--- src/rtl/ram_init_ctrl.sv ---
// AXI4 master that fills the on-chip RAM with a constant pattern after reset and optionally
// reads it back to verify; reports sticky done/error status and the first failing address.
module ram_init_ctrl #(
  parameter int unsigned ADDR_WIDTH   = 16,
  parameter int unsigned DATA_WIDTH   = 64,
  parameter int unsigned ID_WIDTH     = 6,
  parameter int unsigned BURST_LEN    = 16,
  parameter logic [63:0] FILL_PATTERN = 64'h0,
  parameter bit          CHECK        = 1'b1,
  parameter bit          AUTO_START   = 1'b1
) (
  input  logic                    clk,
  input  logic                    rst,
  input  logic                    i_start,
  output logic                    o_busy,
  output logic                    o_init_done,
  output logic                    o_init_error,
  output logic [ADDR_WIDTH-1:0]   o_err_addr,
  output logic [ID_WIDTH-1:0]     o_awid,
  output logic [ADDR_WIDTH-1:0]   o_awaddr,
  output logic [7:0]              o_awlen,
  output logic [2:0]              o_awsize,
  output logic [1:0]              o_awburst,
  output logic                    o_awvalid,
  input  logic                    i_awready,
  output logic [DATA_WIDTH-1:0]   o_wdata,
  output logic [DATA_WIDTH/8-1:0] o_wstrb,
  output logic                    o_wlast,
  output logic                    o_wvalid,
  input  logic                    i_wready,
  input  logic [ID_WIDTH-1:0]     i_bid,
  input  logic [1:0]              i_bresp,
  input  logic                    i_bvalid,
  output logic                    o_bready,
  output logic [ID_WIDTH-1:0]     o_arid,
  output logic [ADDR_WIDTH-1:0]   o_araddr,
  output logic [7:0]              o_arlen,
  output logic [2:0]              o_arsize,
  output logic [1:0]              o_arburst,
  output logic                    o_arvalid,
  input  logic                    i_arready,
  input  logic [ID_WIDTH-1:0]     i_rid,
  input  logic [DATA_WIDTH-1:0]   i_rdata,
  input  logic [1:0]              i_rresp,
  input  logic                    i_rlast,
  input  logic                    i_rvalid,
  output logic                    o_rready
);

  localparam int unsigned           Bytes    = DATA_WIDTH / 8;
  localparam logic [2:0]            AxSize   = 3'($clog2(Bytes));
  localparam logic [7:0]            BeatLast = 8'(BURST_LEN - 1);
  localparam logic [ADDR_WIDTH-1:0] AddrStep = ADDR_WIDTH'(BURST_LEN * Bytes);
  // Base of the final burst; modular negate also covers a single burst spanning the RAM.
  localparam logic [ADDR_WIDTH-1:0] LastAddr = ~AddrStep + ADDR_WIDTH'(1);
  localparam logic [DATA_WIDTH-1:0] Pattern  = FILL_PATTERN[DATA_WIDTH-1:0];

  typedef enum logic [2:0] {
    StIdle, StWaddr, StWdata, StWresp, StRaddr, StRdata, StDone, StError
  } state_e;

  state_e                state_q, state_d;
  logic [ADDR_WIDTH-1:0] addr_q, addr_d;
  logic [7:0]            beat_q, beat_d;
  logic                  rerr_q, rerr_d;
  logic                  done_q, done_d;
  logic                  error_q, error_d;
  logic [ADDR_WIDTH-1:0] err_addr_q, err_addr_d;
  logic                  busy_q, busy_d;
  logic                  auto_q, auto_d;
  logic                  awvalid_q, awvalid_d;
  logic                  wvalid_q, wvalid_d;
  logic                  wlast_q, wlast_d;
  logic                  bready_q, bready_d;
  logic                  arvalid_q, arvalid_d;
  logic                  rready_q, rready_d;
  logic                  start_seq;
  logic                  last_burst;
  logic                  beat_bad;

  assign last_burst = (addr_q == LastAddr);
  assign beat_bad   = (i_rdata != Pattern) || (i_rresp != 2'b00) ||
                      (i_rlast != (beat_q == BeatLast));

  always_comb begin
    state_d    = state_q;
    addr_d     = addr_q;
    beat_d     = beat_q;
    rerr_d     = rerr_q;
    done_d     = done_q;
    error_d    = error_q;
    err_addr_d = err_addr_q;
    busy_d     = busy_q;
    auto_d     = 1'b0;
    start_seq  = 1'b0;

    case (state_q)
      StIdle: begin
        if (i_start || (AUTO_START && auto_q)) start_seq = 1'b1;
      end
      StWaddr: begin
        if (awvalid_q && i_awready) begin
          state_d = StWdata;
          beat_d  = '0;
        end
      end
      StWdata: begin
        if (wvalid_q && i_wready) begin
          beat_d = beat_q + 8'd1;
          if (beat_q == BeatLast) state_d = StWresp;
        end
      end
      StWresp: begin
        if (bready_q && i_bvalid) begin
          if (i_bresp != 2'b00) begin
            state_d    = StError;
            error_d    = 1'b1;
            err_addr_d = addr_q;
            busy_d     = 1'b0;
          end else if (last_burst) begin
            if (CHECK) begin
              state_d = StRaddr;
              addr_d  = '0;
            end else begin
              state_d = StDone;
              done_d  = 1'b1;
              busy_d  = 1'b0;
            end
          end else begin
            state_d = StWaddr;
            addr_d  = addr_q + AddrStep;
          end
        end
      end
      StRaddr: begin
        if (arvalid_q && i_arready) begin
          state_d = StRdata;
          beat_d  = '0;
          rerr_d  = 1'b0;
        end
      end
      StRdata: begin
        if (rready_q && i_rvalid) begin
          beat_d = beat_q + 8'd1;
          // Only the first bad beat of the burst is reported; the rest is drained.
          if (beat_bad && !rerr_q) begin
            rerr_d     = 1'b1;
            err_addr_d = addr_q + (ADDR_WIDTH'(beat_q) << AxSize);
          end
          if (i_rlast) begin
            if (rerr_q || beat_bad) begin
              state_d = StError;
              error_d = 1'b1;
              busy_d  = 1'b0;
            end else if (last_burst) begin
              state_d = StDone;
              done_d  = 1'b1;
              busy_d  = 1'b0;
            end else begin
              state_d = StRaddr;
              addr_d  = addr_q + AddrStep;
            end
          end
        end
      end
      StDone, StError: begin
        if (i_start) start_seq = 1'b1;
      end
      default: state_d = StIdle;
    endcase

    if (start_seq) begin
      state_d    = StWaddr;
      addr_d     = '0;
      done_d     = 1'b0;
      error_d    = 1'b0;
      err_addr_d = '0;
      busy_d     = 1'b1;
    end

    // Handshake outputs are registered, so derive them from the next state.
    awvalid_d = (state_d == StWaddr);
    wvalid_d  = (state_d == StWdata);
    wlast_d   = (state_d == StWdata) && (beat_d == BeatLast);
    bready_d  = (state_d == StWresp);
    arvalid_d = (state_d == StRaddr);
    rready_d  = (state_d == StRdata);
  end

  always_ff @(posedge clk) begin
    if (rst) begin
      state_q    <= StIdle;
      addr_q     <= '0;
      beat_q     <= '0;
      rerr_q     <= 1'b0;
      done_q     <= 1'b0;
      error_q    <= 1'b0;
      err_addr_q <= '0;
      busy_q     <= 1'b0;
      auto_q     <= 1'b1;
      awvalid_q  <= 1'b0;
      wvalid_q   <= 1'b0;
      wlast_q    <= 1'b0;
      bready_q   <= 1'b0;
      arvalid_q  <= 1'b0;
      rready_q   <= 1'b0;
    end else begin
      state_q    <= state_d;
      addr_q     <= addr_d;
      beat_q     <= beat_d;
      rerr_q     <= rerr_d;
      done_q     <= done_d;
      error_q    <= error_d;
      err_addr_q <= err_addr_d;
      busy_q     <= busy_d;
      auto_q     <= auto_d;
      awvalid_q  <= awvalid_d;
      wvalid_q   <= wvalid_d;
      wlast_q    <= wlast_d;
      bready_q   <= bready_d;
      arvalid_q  <= arvalid_d;
      rready_q   <= rready_d;
    end
  end

  assign o_busy       = busy_q;
  assign o_init_done  = done_q;
  assign o_init_error = error_q;
  assign o_err_addr   = err_addr_q;

  assign o_awid    = '0;
  assign o_awaddr  = addr_q;
  assign o_awlen   = BeatLast;
  assign o_awsize  = AxSize;
  assign o_awburst = 2'b01;
  assign o_awvalid = awvalid_q;

  assign o_wdata  = Pattern;
  assign o_wstrb  = '1;
  assign o_wlast  = wlast_q;
  assign o_wvalid = wvalid_q;
  assign o_bready = bready_q;

  assign o_arid    = '0;
  assign o_araddr  = addr_q;
  assign o_arlen   = BeatLast;
  assign o_arsize  = AxSize;
  assign o_arburst = 2'b01;
  assign o_arvalid = arvalid_q;
  assign o_rready  = rready_q;

  // Response IDs are irrelevant with a single outstanding transaction.
  logic unused_ids;
  assign unused_ids = ^{i_bid, i_rid};

endmodule

--- config.mk ---
export PLATFORM = asap7
export DESIGN_NAME = ram_init_ctrl
export DESIGN_NICKNAME = d
export VERILOG_FILES = /design/src/rtl/ram_init_ctrl.sv
export SDC_FILE = /design/constraint.sdc
export NUM_CORES = 1
export LEC_CHECK = 0
export BUFFER_PORTS_ARGS = -buffer_cell BUFx2_ASAP7_75t_R
export CORE_UTILIZATION = 30
export CORNER = TC
export CTS_BUF_LIST = BUFx2_ASAP7_75t_R BUFx4_ASAP7_75t_R BUFx8_ASAP7_75t_R
export CTS_CLUSTER_SIZE = 28
export DETAILED_ROUTE_END_ITERATION = 12
export PLACE_DENSITY_LB_ADDON = 0.25
export SETUP_SLACK_MARGIN = 5.0
export SYNTH_ARGS = -nofsm -noshare
export SYNTH_HDL_FRONTEND = slang
export SYNTH_SLANG_ARGS = --single-unit
--- constraint.sdc ---
# times in ps, capacitances in fF
create_clock -name clk -period 470 [get_ports clk]
set_input_delay 0 -clock clk [delete_from_list [all_inputs] [get_ports clk]]
set_output_delay 0 -clock clk [all_outputs]
set_load 3 [all_outputs]
# Word level (Yosys, flattened, before mapping)

Cells that the tools add are included.

Flip-flop bits (word level): 54
Output and inout port bits: 167

$add $sub $neg: 3
Reduce and logical (&&, ||, !) cells: 27
Equal/unequal tests: 31
Multiplexer cells: 53
Bitwise gates (word level): 1

Operators with widths:

| kind                    | count |
|---|---|
| $mux W16                | 11 |
| $pmux W16 S2            | 2 |
| $reduce_bool A64 Y1     | 1 |
| $mux W8                 | 4 |
| $pmux W8 S4             | 1 |
| $mux W3                 | 10 |
| $ne A2 B2 Y1 const B    | 10 |
| $eq A3 B3 Y1 const B    | 6 |
| $mux W1                 | 18 |
| $add A16 B11 Y16        | 1 |
| $add A16 B8 Y16 const B | 1 |
| $eq A16 B16 Y1 const B  | 1 |
| $eq A8 B4 Y1 const B    | 2 |
| $pmux W3 S5             | 1 |
| $eq A3 B2 Y1 const B    | 4 |
| $ne A3 B3 Y1 const B    | 4 |
| $reduce_and A6 Y1       | 2 |
| $reduce_and A5 Y1       | 2 |
| $add A8 B1 Y8 const B   | 1 |
| $pmux W1 S2             | 4 |
| $reduce_bool A2 Y1      | 4 |
| $logic_and A1 B1 Y1     | 7 |
| $reduce_and A7 Y1       | 1 |
| $eq A3 B1 Y1 const B    | 2 |
| 10 further kinds        | 15 |

# Depth between registers and ports, before layout

Gate-level depths: netlist of the first run.

Word-level depth: 11
Mapped depth: 11
Gate-level depth less buffers: 11

# Least setup slack after synthesis of the first run

OpenSTA, ideal clock, no wires.

Kind: reg2reg
Start point: register beat_q[4]
End point: register err_addr_q[14], in the netlist o_err_addr[14]
Period minus slack after synthesis: 374.7 ps
Arrival: 357.1 ps
Data required time: 452.4 ps
Path slack: 95.3 ps
Setup time: 17.6 ps
Path buffers: 0
Stages on the path, launching flop included: 12
Cell sequence: DFFHQNx1 FAx1 INVx1 MAJx2 MAJx2 INVx1 FAx1 OR3x1 OR3x1 XNOR2x2 AND2x2 AO21x2

Longest elaborated chain between the ends: 6
Elaborated cells on any way between the ends: 10

RTL lines:

| element                                                                  | line | RTL |
|---|---|---|
| start: declaration                                                       | 64   | `logic [7:0] beat_q, beat_d;` |
| start signal: assignment                                                 | 210  | `beat_q <= beat_d;` |
| parallel branches: the longest is 6 deep, another holds $add A16 B11 Y16 | -    |  |
| end signal: assignment                                                   | 214  | `err_addr_q <= err_addr_d;` |
| end: declaration                                                         | 68   | `logic [ADDR_WIDTH-1:0] err_addr_q, err_addr_d;` |

Several ways; the timed one is not identified. The select of a mux whose other input is x is not followed.
A chain may end at the register's enable or synchronous reset.

# Final worst setup path of the first run

Start point: register addr_q[7], in the netlist o_araddr[7]
End point: register err_addr_q[14], in the netlist o_err_addr[14]

Longest elaborated chain between the ends: 4

RTL lines:

| element                  | line | RTL |
|---|---|---|
| start: declaration       | 63   | `logic [ADDR_WIDTH-1:0] addr_q, addr_d;` |
| start signal: assignment | 209  | `addr_q <= addr_d;` |
| $add A16 B11 Y16         | 148  | `err_addr_d = addr_q + (ADDR_WIDTH'(beat_q) << AxSize);` |
| $mux W16                 | 146  | `if (beat_bad && !rerr_q) begin` |
| $mux W16                 | 143  | `if (rready_q && i_rvalid) begin` |
| $pmux W16 S2             | 97   | `case (state_q)` |

No other way between the ends. The select of a mux whose other input is x is not followed.

==> flow_summary.yaml, run 1 <==
floorplanning:
  die_x_um: 15.21
  ios: 256
  start_util: 0.3067
  core-area_um2: 170.8
  die-area_um2: 231.4
  fp.dieH_um: 15.21
  row_count: 48
worst_setup_path:
  critPathMaxFanout: 7
  worstPathArrival_ps: 456
  start_kind: "flop"
  rr_worst_depth: 11
  r2r-end: "o_err_addr[14]$_SDFFE_PP0P_"
  rr_startpoint: "o_araddr[7]$_SDFFE_PP0P_"
  crit_type: "flop to flop"
  end_kind: "flop"
  reg2reg_slack_ps: 62
  cp.required_ps: 518
clock_network:
  cts.htree.levels: 2
  cts_buffer_depth: 2
  cts.sinks: 44
  cts_inserted_buffers: 5
  cts_resized: 0
  postCtsHoldBufs: 4
  cts_tree: "built"
  cts_root_buffer: "BUFx4"
  clk_pin_slew_worst_paths_ps: 29
  cts_setup_buffers: 0
  insertion_delay_ps: 59
timing:
  fin_tns_setup_ps: 0
  hold_viol_final: 0
  min_period_over_period: 0.8690
  min_period_ps: 408.4
  worst_pin_slew_ps: 105.5
  setup_violations: 0
  fin_skew_ps: 4.059
  max_slew_margin: 0.6702
  holdWs_ps: 0.9791
  drv_slew: 0
  fin_ws_ps: 61.56
  fmax_mhz: 2448
  rsz0062_at_grt: "false"
drt:
  ant_nets: 0
  vias: 4153
  vias_per_cell: 5.899
  totalWireLength_um: 1296
  drtIter0Drc: 85
  wl_per_cell_um: 1.841
  drt_first_pass_iters: 4
  drc: 0
power_and_ir_drop:
  power_density_nw_per_um2: 3905
  p_leak_nw: 51.12
  ir_drop_mv: 1.085
worst_hold_path:
  hold_depth: 5
  hold_start: "i_start"
  timing.hold.worst.class: "input port to flop"
  hold_path_end: "o_init_done$_SDFFE_PP0P_"
grt:
  grt_max_degree: 32
  first_global_vias: 4105
  grtUsageTotal: 0.06451
  grt_pass1_wl_um: 1931
  grt_overflow: 0
layout:
  stdcell_count: 704
  drive_gt1_frac: 0.3454
  n_antenna_cell: 0
  area.growth.synth_to_final_pct: 12.81
  final_cell_mix: "BUFx2 (120), TIELOx1 (105), INVx1 (58)"
  fin_nets: 698
  final_common_cell: "BUFx2"
synthesis:
  synth-async-reset-ratio: 0
  synth-seq-cells: 44
  synth.distinct_cells: 37
  synth_seq_area_share: 0.2450
  avgSynthCellArea_um2: 0.1039
  ys_warn_count: 1
  synthCells: 504
  syn_area_um2: 52.37
  synthFlopType: "DFFHQNx1"
place:
  hpwl_um: 1095
  place_inst: 692
  placement.io_buffers: 116
  gp_congestion: 0.5790
  place_ws_ps: 60.53
job:
  cap_violations: 0
run_status:
  status: "completed"
power breakdown:
group / leakage, nW / switching, mW / internal, mW / total (mW)
Combinational: 40.4 / 0.0345 / 0.0149 / 0.0494
Sequential: 9.66 / 0.00146 / 0.111 / 0.113
Clock: 1.04 / 0.0400 / 0.0287 / 0.0687
Total: 51.1 / 0.0759 / 0.155 / 0.231
final cells by class:
| type | instances | area, um2 |
|---|---|---|
| clock inverter | 2 | 0.1750 |
| inverter | 60 | 2.654 |
| clock buffer | 6 | 0.6853 |
| timing repair buffer | 125 | 9.185 |
| multi-input combinational | 243 | 25.15 |
| tap | 96 | 2.799 |
| fill | 892 | 111.7 |
| sequential | 44 | 12.83 |
| tie | 128 | 5.599 |
cell families (layout without fill, tap and decap cells):
group / after synthesis / after routing / share of synthesized area
AOI/OAI and AO/OA: 82 / 82 / 0.1732
xor gates and xnor gates: 6 / 6 / 0.01837
adders and majority gates: 5 / 5 / 0.01531
buffers and inverters: 215 / 193 / 0.2731
DFF: 44 / 44 / 0.2450
other: 2 / 128 / 0.001670
and+or+nand+nor: 150 / 150 / 0.2734
how the worst max path moves through the flow:
stage / startpoint / endpoint / slack (ps) / depth (start not counted)
after global placement: o_araddr[7]$_SDFFE_PP0P_ / o_err_addr[14]$_SDFFE_PP0P_ / 64 / 11
final: o_araddr[7]$_SDFFE_PP0P_ / o_err_addr[14]$_SDFFE_PP0P_ / 62 / 11
after CTS: o_araddr[7]$_SDFFE_PP0P_ / o_err_addr[14]$_SDFFE_PP0P_ / 60 / 11
after floorplan: beat_q[4]$_SDFF_PP0_ / o_err_addr[14]$_SDFFE_PP0P_ / 95 / 11
after global routing: o_araddr[7]$_SDFFE_PP0P_ / o_err_addr[14]$_SDFFE_PP0P_ / 48 / 11
after detailed placement: o_araddr[7]$_SDFFE_PP0P_ / o_err_addr[14]$_SDFFE_PP0P_ / 61 / 11
state kept, by name, indices dropped and copies added, names as in the netlist, 3 cells and up:
| signal | flops |
|---|---|
| o_araddr | 9 |
| beat_q | 8 |
| o_err_addr | 13 |
| state_q | 3 |
routing by layer:
layer	share of wire	vias to the layer above	wire length, um	track usage
M7	0	-	0	0
M6	0	0	0	0
M5	0.086	0	112	0.02699
M4	0.16	136	203	0.04431
M3	0.41	371	534	0.1178
M2	0.34	2020	445	0.1293
M1	-	1626	-	-
per-stage QoR:
stage	util	power (mW)	instance area, um2
finish	0.3460	0.2307	59.08
global route	0.3460	0.2375	59.08
CTS	0.3460	0.2309	59.08
detailed placement	0.3392	0.1650	57.93
global placement	0.3392	0.1649	57.93
floorplan	-	0.1695	57.88
worst max-delay path: stages (launching register included):
cell and delay, ps:
DFFHQNx1 82, FAx1 42, INVx1 17, MAJx2 31
MAJx2 28, INVx1 12, FAx1 24, OR3x1 46
OR3x1 43, XNOR2x2 33, AND2x2 19, AO21x2 20
cell usage after synthesis (all sizes together), types with 2 or more instances:
master / instances / area (um2)
FA: 2 / 0.4082
DFFHQN: 44 / 12.83
INV: 60 / 2.654
AO21: 30 / 2.726
AND4: 9 / 0.9185
NAND2: 9 / 0.7873
XNOR2: 5 / 0.8019
AND5: 4 / 0.4666
OR4: 26 / 2.654
NOR2: 14 / 1.225
AND3: 25 / 2.187
OA211: 12 / 1.400
OR3: 19 / 1.662
AOI21: 6 / 0.6998
AND2: 21 / 1.837
NOR3: 3 / 0.4811
MAJ: 3 / 0.3937
OAI21: 13 / 1.516
BUF: 155 / 11.65
AOI211: 3 / 0.5249
NAND3: 2 / 0.3208
OA21: 13 / 1.327
OR2: 11 / 0.9623
OR5: 7 / 0.8165
No activity file was read; power rests on OpenSTA's default activity.
==> run 2: changes to the inputs <==
==> constraint.sdc (replaced) <==
# times in ps, capacitances in fF
create_clock -name clk -period 342 [get_ports clk]
set_input_delay 0 -clock clk [delete_from_list [all_inputs] [get_ports clk]]
set_output_delay 0 -clock clk [all_outputs]
set_load 3 [all_outputs]
==> run 2 against run 1 <==
- critical endpoint unchanged
- hold slack gained 2.7 ps
- critical path type unchanged
- power grew 33%
- non-clock buffer count grew 36
- the flow now finishes with violations (setup timing)
==> flow_summary.yaml, run 2 (synthesis results as in run 1) <==
place:
  gp_congestion: 0.5906
  place_inst: 726
  hpwl_um: 1154
  place_ws_ps: -15.96
  placement.io_buffers: 116
layout:
  final_common_cell: "BUFx2"
  n_antenna_cell: 0
  fin_nets: 735
  drive_gt1_frac: 0.3876
  stdcell_count: 741
  final_cell_mix: "BUFx2 (121), TIELOx1 (105), INVx1 (57)"
  largest_reg_flops: 13
  fillers: 903
  area.growth.synth_to_final_pct: 20.21
timing:
  setup_violations: 3
  fin_skew_ps: 5.187
  fmax_mhz: 2740
  min_period_ps: 364.9
  holdWs_ps: 3.710
  hold_viol_final: 0
  drv_slew: 0
  min_period_over_period: 1.067
  worst_pin_slew_ps: 61.61
  max_slew_margin: 0.8075
  fin_ws_ps: -22.93
  rsz0062_at_grt: "true"
job:
  cap_violations: 0
drt:
  drt_first_pass_iters: 4
  highest_layer: "M5"
  drtIter0Drc: 73
  vias: 4368
  totalWireLength_um: 1347
  wl_m2_um: 481
  drc: 0
  route.m3.wl_um: 564
  vias_per_cell: 5.895
  wl_per_cell_um: 1.818
  ant_nets: 0
  wl_m4_um: 205
worst_setup_path:
  rr_worst_depth: 11
  worstPathArrival_ps: 412
  crit_type: "flop to flop"
  cp.required_ps: 389
  critPathMaxFanout: 4
  start_kind: "flop"
  reg2reg_slack_ps: -23
  end_kind: "flop"
  r2r-end: "o_err_addr[14]$_SDFFE_PP0P_"
  rr_startpoint: "o_araddr[7]$_SDFFE_PP0P_"
clock_network:
  cts_inserted_buffers: 5
  cts.htree.levels: 2
  insertion_delay_ps: 59
  cts_buffer_depth: 2
  cts_root_buffer: "BUFx4"
  cts.sinks: 44
  clk_pin_slew_worst_paths_ps: 30
  cts_tree: "built"
grt:
  grt_overflow: 0
  grt_max_degree: 32
  grtUsageTotal: 0.06812
  grt_pass1_wl_um: 2034
  first_global_vias: 4286
power_and_ir_drop:
  p_leak_nw: 59.61
  clkPwrFrac: 0.267
  intPower_uw: 206.5
  ir_drop_mv: 1.544
  power_density_nw_per_um2: 4889
  total_power_uw: 307.8
  p_switching_uw: 101.2
  p_sw_frac: 0.3288
  p_comb_frac: 0.233
  p_seq_frac: 0.500
worst_hold_path:
  timing.hold.worst.class: "input port to flop"
  hold_path_end: "o_init_done$_SDFFE_PP0P_"
  hold_start: "i_start"
  hold_depth: 5
run_status:
  violations: "setup timing"
  status: "complete, but fails checks"
floorplanning:
  die_x_um: 15.21
  core-area_um2: 170.8
  start_util: 0.3067
  row_count: 48
  ios: 256
  fp.dieH_um: 15.21
  die-area_um2: 231.4
==> run 2: cell types whose count changed in the layout (fill, tap and decap cells not counted), moves of 2 or more <==
cell    delta
BUFx3     +33
AND2x2     -4
AND2x4     +4
BUFx6f     +3
AND5x1     -2
AND5x2     +2
INVx2      +2
==> run 2: repair_timing <==
| item | 4_1_cts | 5_1_grt |
|---|---|---|
| gates cloned | 1 | 0 |
| setup buffers | 4 | 0 |
| gates resized for setup | 1 | 0 |
| endpoints found under the setup margin | 9 | 21 |
| hold buffers | 4 | 0 |
| pin swaps | 2 | 4 |
| hold endpoints to repair | 13 | 0 |
==> run 2: routing by layer <==
metal | vias up | GRT usage
M1 | 1702 | -
M5 | 0 | 0.02592
M4 | 110 | 0.04363
M3 | 372 | 0.1262
M2 | 2184 | 0.1396
M6 | 0 | 0
M7 | - | 0
==> run 2: critical path, cell delays in order (launching register included) <==
cell	delay, ps
DFFHQNx1	66
FAx1	35
INVx1	17
MAJx2	31
MAJx2	29
INVx2	9
FAx1	19
OR3x1	36
OR3x1	39
XNOR2x2	33
AND2x2	19
AO21x2	20
==> run 2: how the worst max path moves through the flow <==
stage	startpoint	end	slack, ps	cells after the start
floorplan	o_araddr[7]$_SDFFE_PP0P_	o_err_addr[14]$_SDFFE_PP0P_	-24	11
global placement	o_araddr[7]$_SDFFE_PP0P_	o_err_addr[14]$_SDFFE_PP0P_	-13	11
global route	o_araddr[7]$_SDFFE_PP0P_	o_err_addr[14]$_SDFFE_PP0P_	-34	11
finish	o_araddr[7]$_SDFFE_PP0P_	o_err_addr[14]$_SDFFE_PP0P_	-23	11
CTS	o_araddr[7]$_SDFFE_PP0P_	o_err_addr[14]$_SDFFE_PP0P_	-16	11
detailed placement	o_araddr[7]$_SDFFE_PP0P_	o_err_addr[14]$_SDFFE_PP0P_	-16	11
==> run 2: final cells by class <==
cell class,instances,area (um2),area share
well taps,96,2.799,0.04447
clock buffers,6,0.5832,0.009264
tie cells,128,5.599,0.08893
repair buffers,161,12.51,0.1987
inverters,60,2.668,0.04238
flip-flops and latches,44,12.83,0.2038
clock inverters,2,0.1312,0.002084
multi-input cells,244,25.84,0.4104
==> run 2: metrics by stage <==
stage	instance area, um2	TNS [ps]	utilization
after global placement	61.67	-16.85	0.3612
final	62.96	-35.35	0.3687
after detailed placement	61.67	-44.93	0.3612
after CTS	63.19	-25.06	0.3700
after global routing	62.96	-74.11	0.3687
after floorplan	58.48	-89.81	-
==> run 2: power by group through the flow <==
stage | registers [mW] | logic [mW] | clock network, mW
after floorplan | 0.160 | 0.0729 | 0
after global placement | 0.160 | 0.0687 | 0
after detailed placement | 0.160 | 0.0690 | 0
after CTS | 0.154 | 0.0700 | 0.0839
after global routing | 0.154 | 0.0750 | 0.0877
final | 0.154 | 0.0717 | 0.0823
==> run 3: changes to the inputs <==
==> constraint.sdc (replaced) <==
# times in ps, capacitances in fF
create_clock -name clk -period 420 [get_ports clk]
set_input_delay 0 -clock clk [delete_from_list [all_inputs] [get_ports clk]]
set_output_delay 0 -clock clk [all_outputs]
set_load 3 [all_outputs]
==> run 3 against run 2 <==
- combinational power is 21% lower
- non-clock buffer count is 28 lower
- the run now ends clean
- flip-flop and latch count stayed put
- largest power group unchanged
- first-iteration DRC count is 32% higher
- via count is 3.7% lower
==> flow_summary.yaml, run 3 (synthesis results as in run 1) <==
run_status:
  status: "completed"
power_and_ir_drop:
  p_leak_nw: 52.41
  intPower_uw: 165.0
  ir_drop_mv: 1.322
  power_density_nw_per_um2: 4173
  p_switching_uw: 83.53
  clkPwrFrac: 0.268
  p_seq_frac: 0.504
  p_sw_frac: 0.3360
  p_comb_frac: 0.228
worst_hold_path:
  hold_path_end: "o_init_done$_SDFFE_PP0P_"
  timing.hold.worst.class: "input port to flop"
  hold_start: "i_start"
  hold_depth: 5
floorplanning:
  row_count: 48
  die-area_um2: 231.4
  ios: 256
  core-area_um2: 170.8
  die_x_um: 15.21
  fp.dieH_um: 15.21
  start_util: 0.3067
timing:
  min_period_ps: 386.3
  fin_tns_setup_ps: 0
  worst_pin_slew_ps: 106.1
  fin_skew_ps: 3.713
  hold_viol_final: 0
  max_slew_margin: 0.6686
  fmax_mhz: 2588
  min_period_over_period: 0.9198
  setup_violations: 0
  drv_slew: 0
  rsz0062_at_grt: "false"
clock_network:
  insertion_delay_ps: 59
  cts_resized: 0
  cts_buffer_depth: 2
  cts.htree.levels: 2
  cts_root_buffer: "BUFx4"
  cts_setup_buffers: 0
  cts_tree: "built"
  cts.sinks: 44
  clk_pin_slew_worst_paths_ps: 27
  cts_inserted_buffers: 5
drt:
  drt_first_pass_iters: 3
  vias_per_cell: 5.917
  drc: 0
  totalWireLength_um: 1330
  ant_nets: 0
  vias: 4207
  wl_per_cell_um: 1.871
  drtIter0Drc: 96
layout:
  drive_gt1_frac: 0.3528
  final_cell_mix: "BUFx2 (120), TIELOx1 (105), INVx1 (58)"
  fin_nets: 706
  n_antenna_cell: 0
  final_common_cell: "BUFx2"
  area.growth.synth_to_final_pct: 13.75
  fillers: 898
  regArea_um2: 12.83
  largest_reg_flops: 13
  fin_area_um2: 59.57
  multi_input_area_um2: 25.15
grt:
  grtUsageTotal: 0.06611
  first_global_vias: 4184
  grt_max_degree: 32
  grt_pass1_wl_um: 1971
  grt_overflow: 0
place:
  hpwl_um: 1123
  placement.io_buffers: 116
  gp_congestion: 0.5770
  place_area_um2: 58.63
worst_setup_path:
  worstPathArrival_ps: 434
  crit_type: "flop to flop"
  start_kind: "flop"
  cp.required_ps: 467
  rr_startpoint: "beat_q[4]$_SDFF_PP0_"
  r2r-end: "o_err_addr[14]$_SDFFE_PP0P_"
  end_kind: "flop"
  reg2reg_slack_ps: 34
  rr_worst_depth: 11
  critPathMaxFanout: 4
job:
  cap_violations: 0
==> run 3: power by group through the flow <==
stage,registers (mW),clock network [mW],logic (mW)
final,0.125,0.0667,0.0567
after global routing,0.125,0.0712,0.0596
after CTS,0.125,0.0672,0.0555
after detailed placement,0.131,0,0.0547
after global placement,0.131,0,0.0545
after floorplan,0.130,0,0.0593
==> run 3: layer usage <==
| layer | vias to the layer above | routed length, um | GRT usage |
|---|---|---|---|
| M7 | - | 0 | 0 |
| M6 | 0 | 0 | 0 |
| M5 | 0 | 116 | 0.02913 |
| M4 | 141 | 181 | 0.03933 |
| M3 | 368 | 561 | 0.1197 |
| M2 | 2057 | 470 | 0.1380 |
| M1 | 1641 | - | - |
==> run 3: layout make-up <==
type / instances / area share
Clock buffer: 5 / 0.008566
Clock inverter: 2 / 0.002447
Inverter: 60 / 0.04454
Multi-Input combinational cell: 243 / 0.4222
Sequential cell: 44 / 0.2154
Tap cell: 96 / 0.04699
Tie cell: 128 / 0.09398
Timing Repair Buffer: 133 / 0.1659
==> run 3: critical path, cell delays in order (launching register included) <==
cell and delay, ps:
DFFHQNx1 65, FAx1 38, INVx1 16, MAJx2 30, MAJx2 27, INVx1 12, FAx1 24, OR3x1 46
OR3x1 43, XNOR2x2 33, AND2x2 19, AO21x2 20
==> run 3: how the worst max path moves through the flow <==
stage,from,to,slack (ps),cells after the start
after global placement,beat_q[4]$_SDFF_PP0_,o_err_addr[14]$_SDFFE_PP0P_,35,11
final,beat_q[4]$_SDFF_PP0_,o_err_addr[14]$_SDFFE_PP0P_,34,11
after global routing,beat_q[4]$_SDFF_PP0_,o_err_addr[14]$_SDFFE_PP0P_,20,11
after detailed placement,beat_q[4]$_SDFF_PP0_,o_err_addr[14]$_SDFFE_PP0P_,33,11
after CTS,beat_q[4]$_SDFF_PP0_,o_err_addr[14]$_SDFFE_PP0P_,32,11
after floorplan,beat_q[4]$_SDFF_PP0_,o_err_addr[14]$_SDFFE_PP0P_,45,11
==> run 3: timing repair <==
item / in CTS / in global routing
hold endpoints to repair: 13 / 0
hold buffers: 4 / 0
endpoints found under the setup margin: 0 / 0
==> run 3: per-stage QoR <==
stage / hold slack [ps] / cells / power, mW / setup WS (ps) / util
6_report: 1.979 / 711 / 0.2486 / 33.67 / 0.3489
5_1_grt: 3.121 / 711 / 0.2561 / 20.49 / 0.3489
4_1_cts: 1.825 / 711 / 0.2480 / 31.91 / 0.3489
3_5_place_dp: 24.94 / 700 / 0.1854 / 32.90 / 0.3433
3_3_place_gp: 25.31 / 700 / 0.1852 / 35.22 / 0.3433
2_1_floorplan: -10.61 / 630 / 0.1897 / 45.34 / -
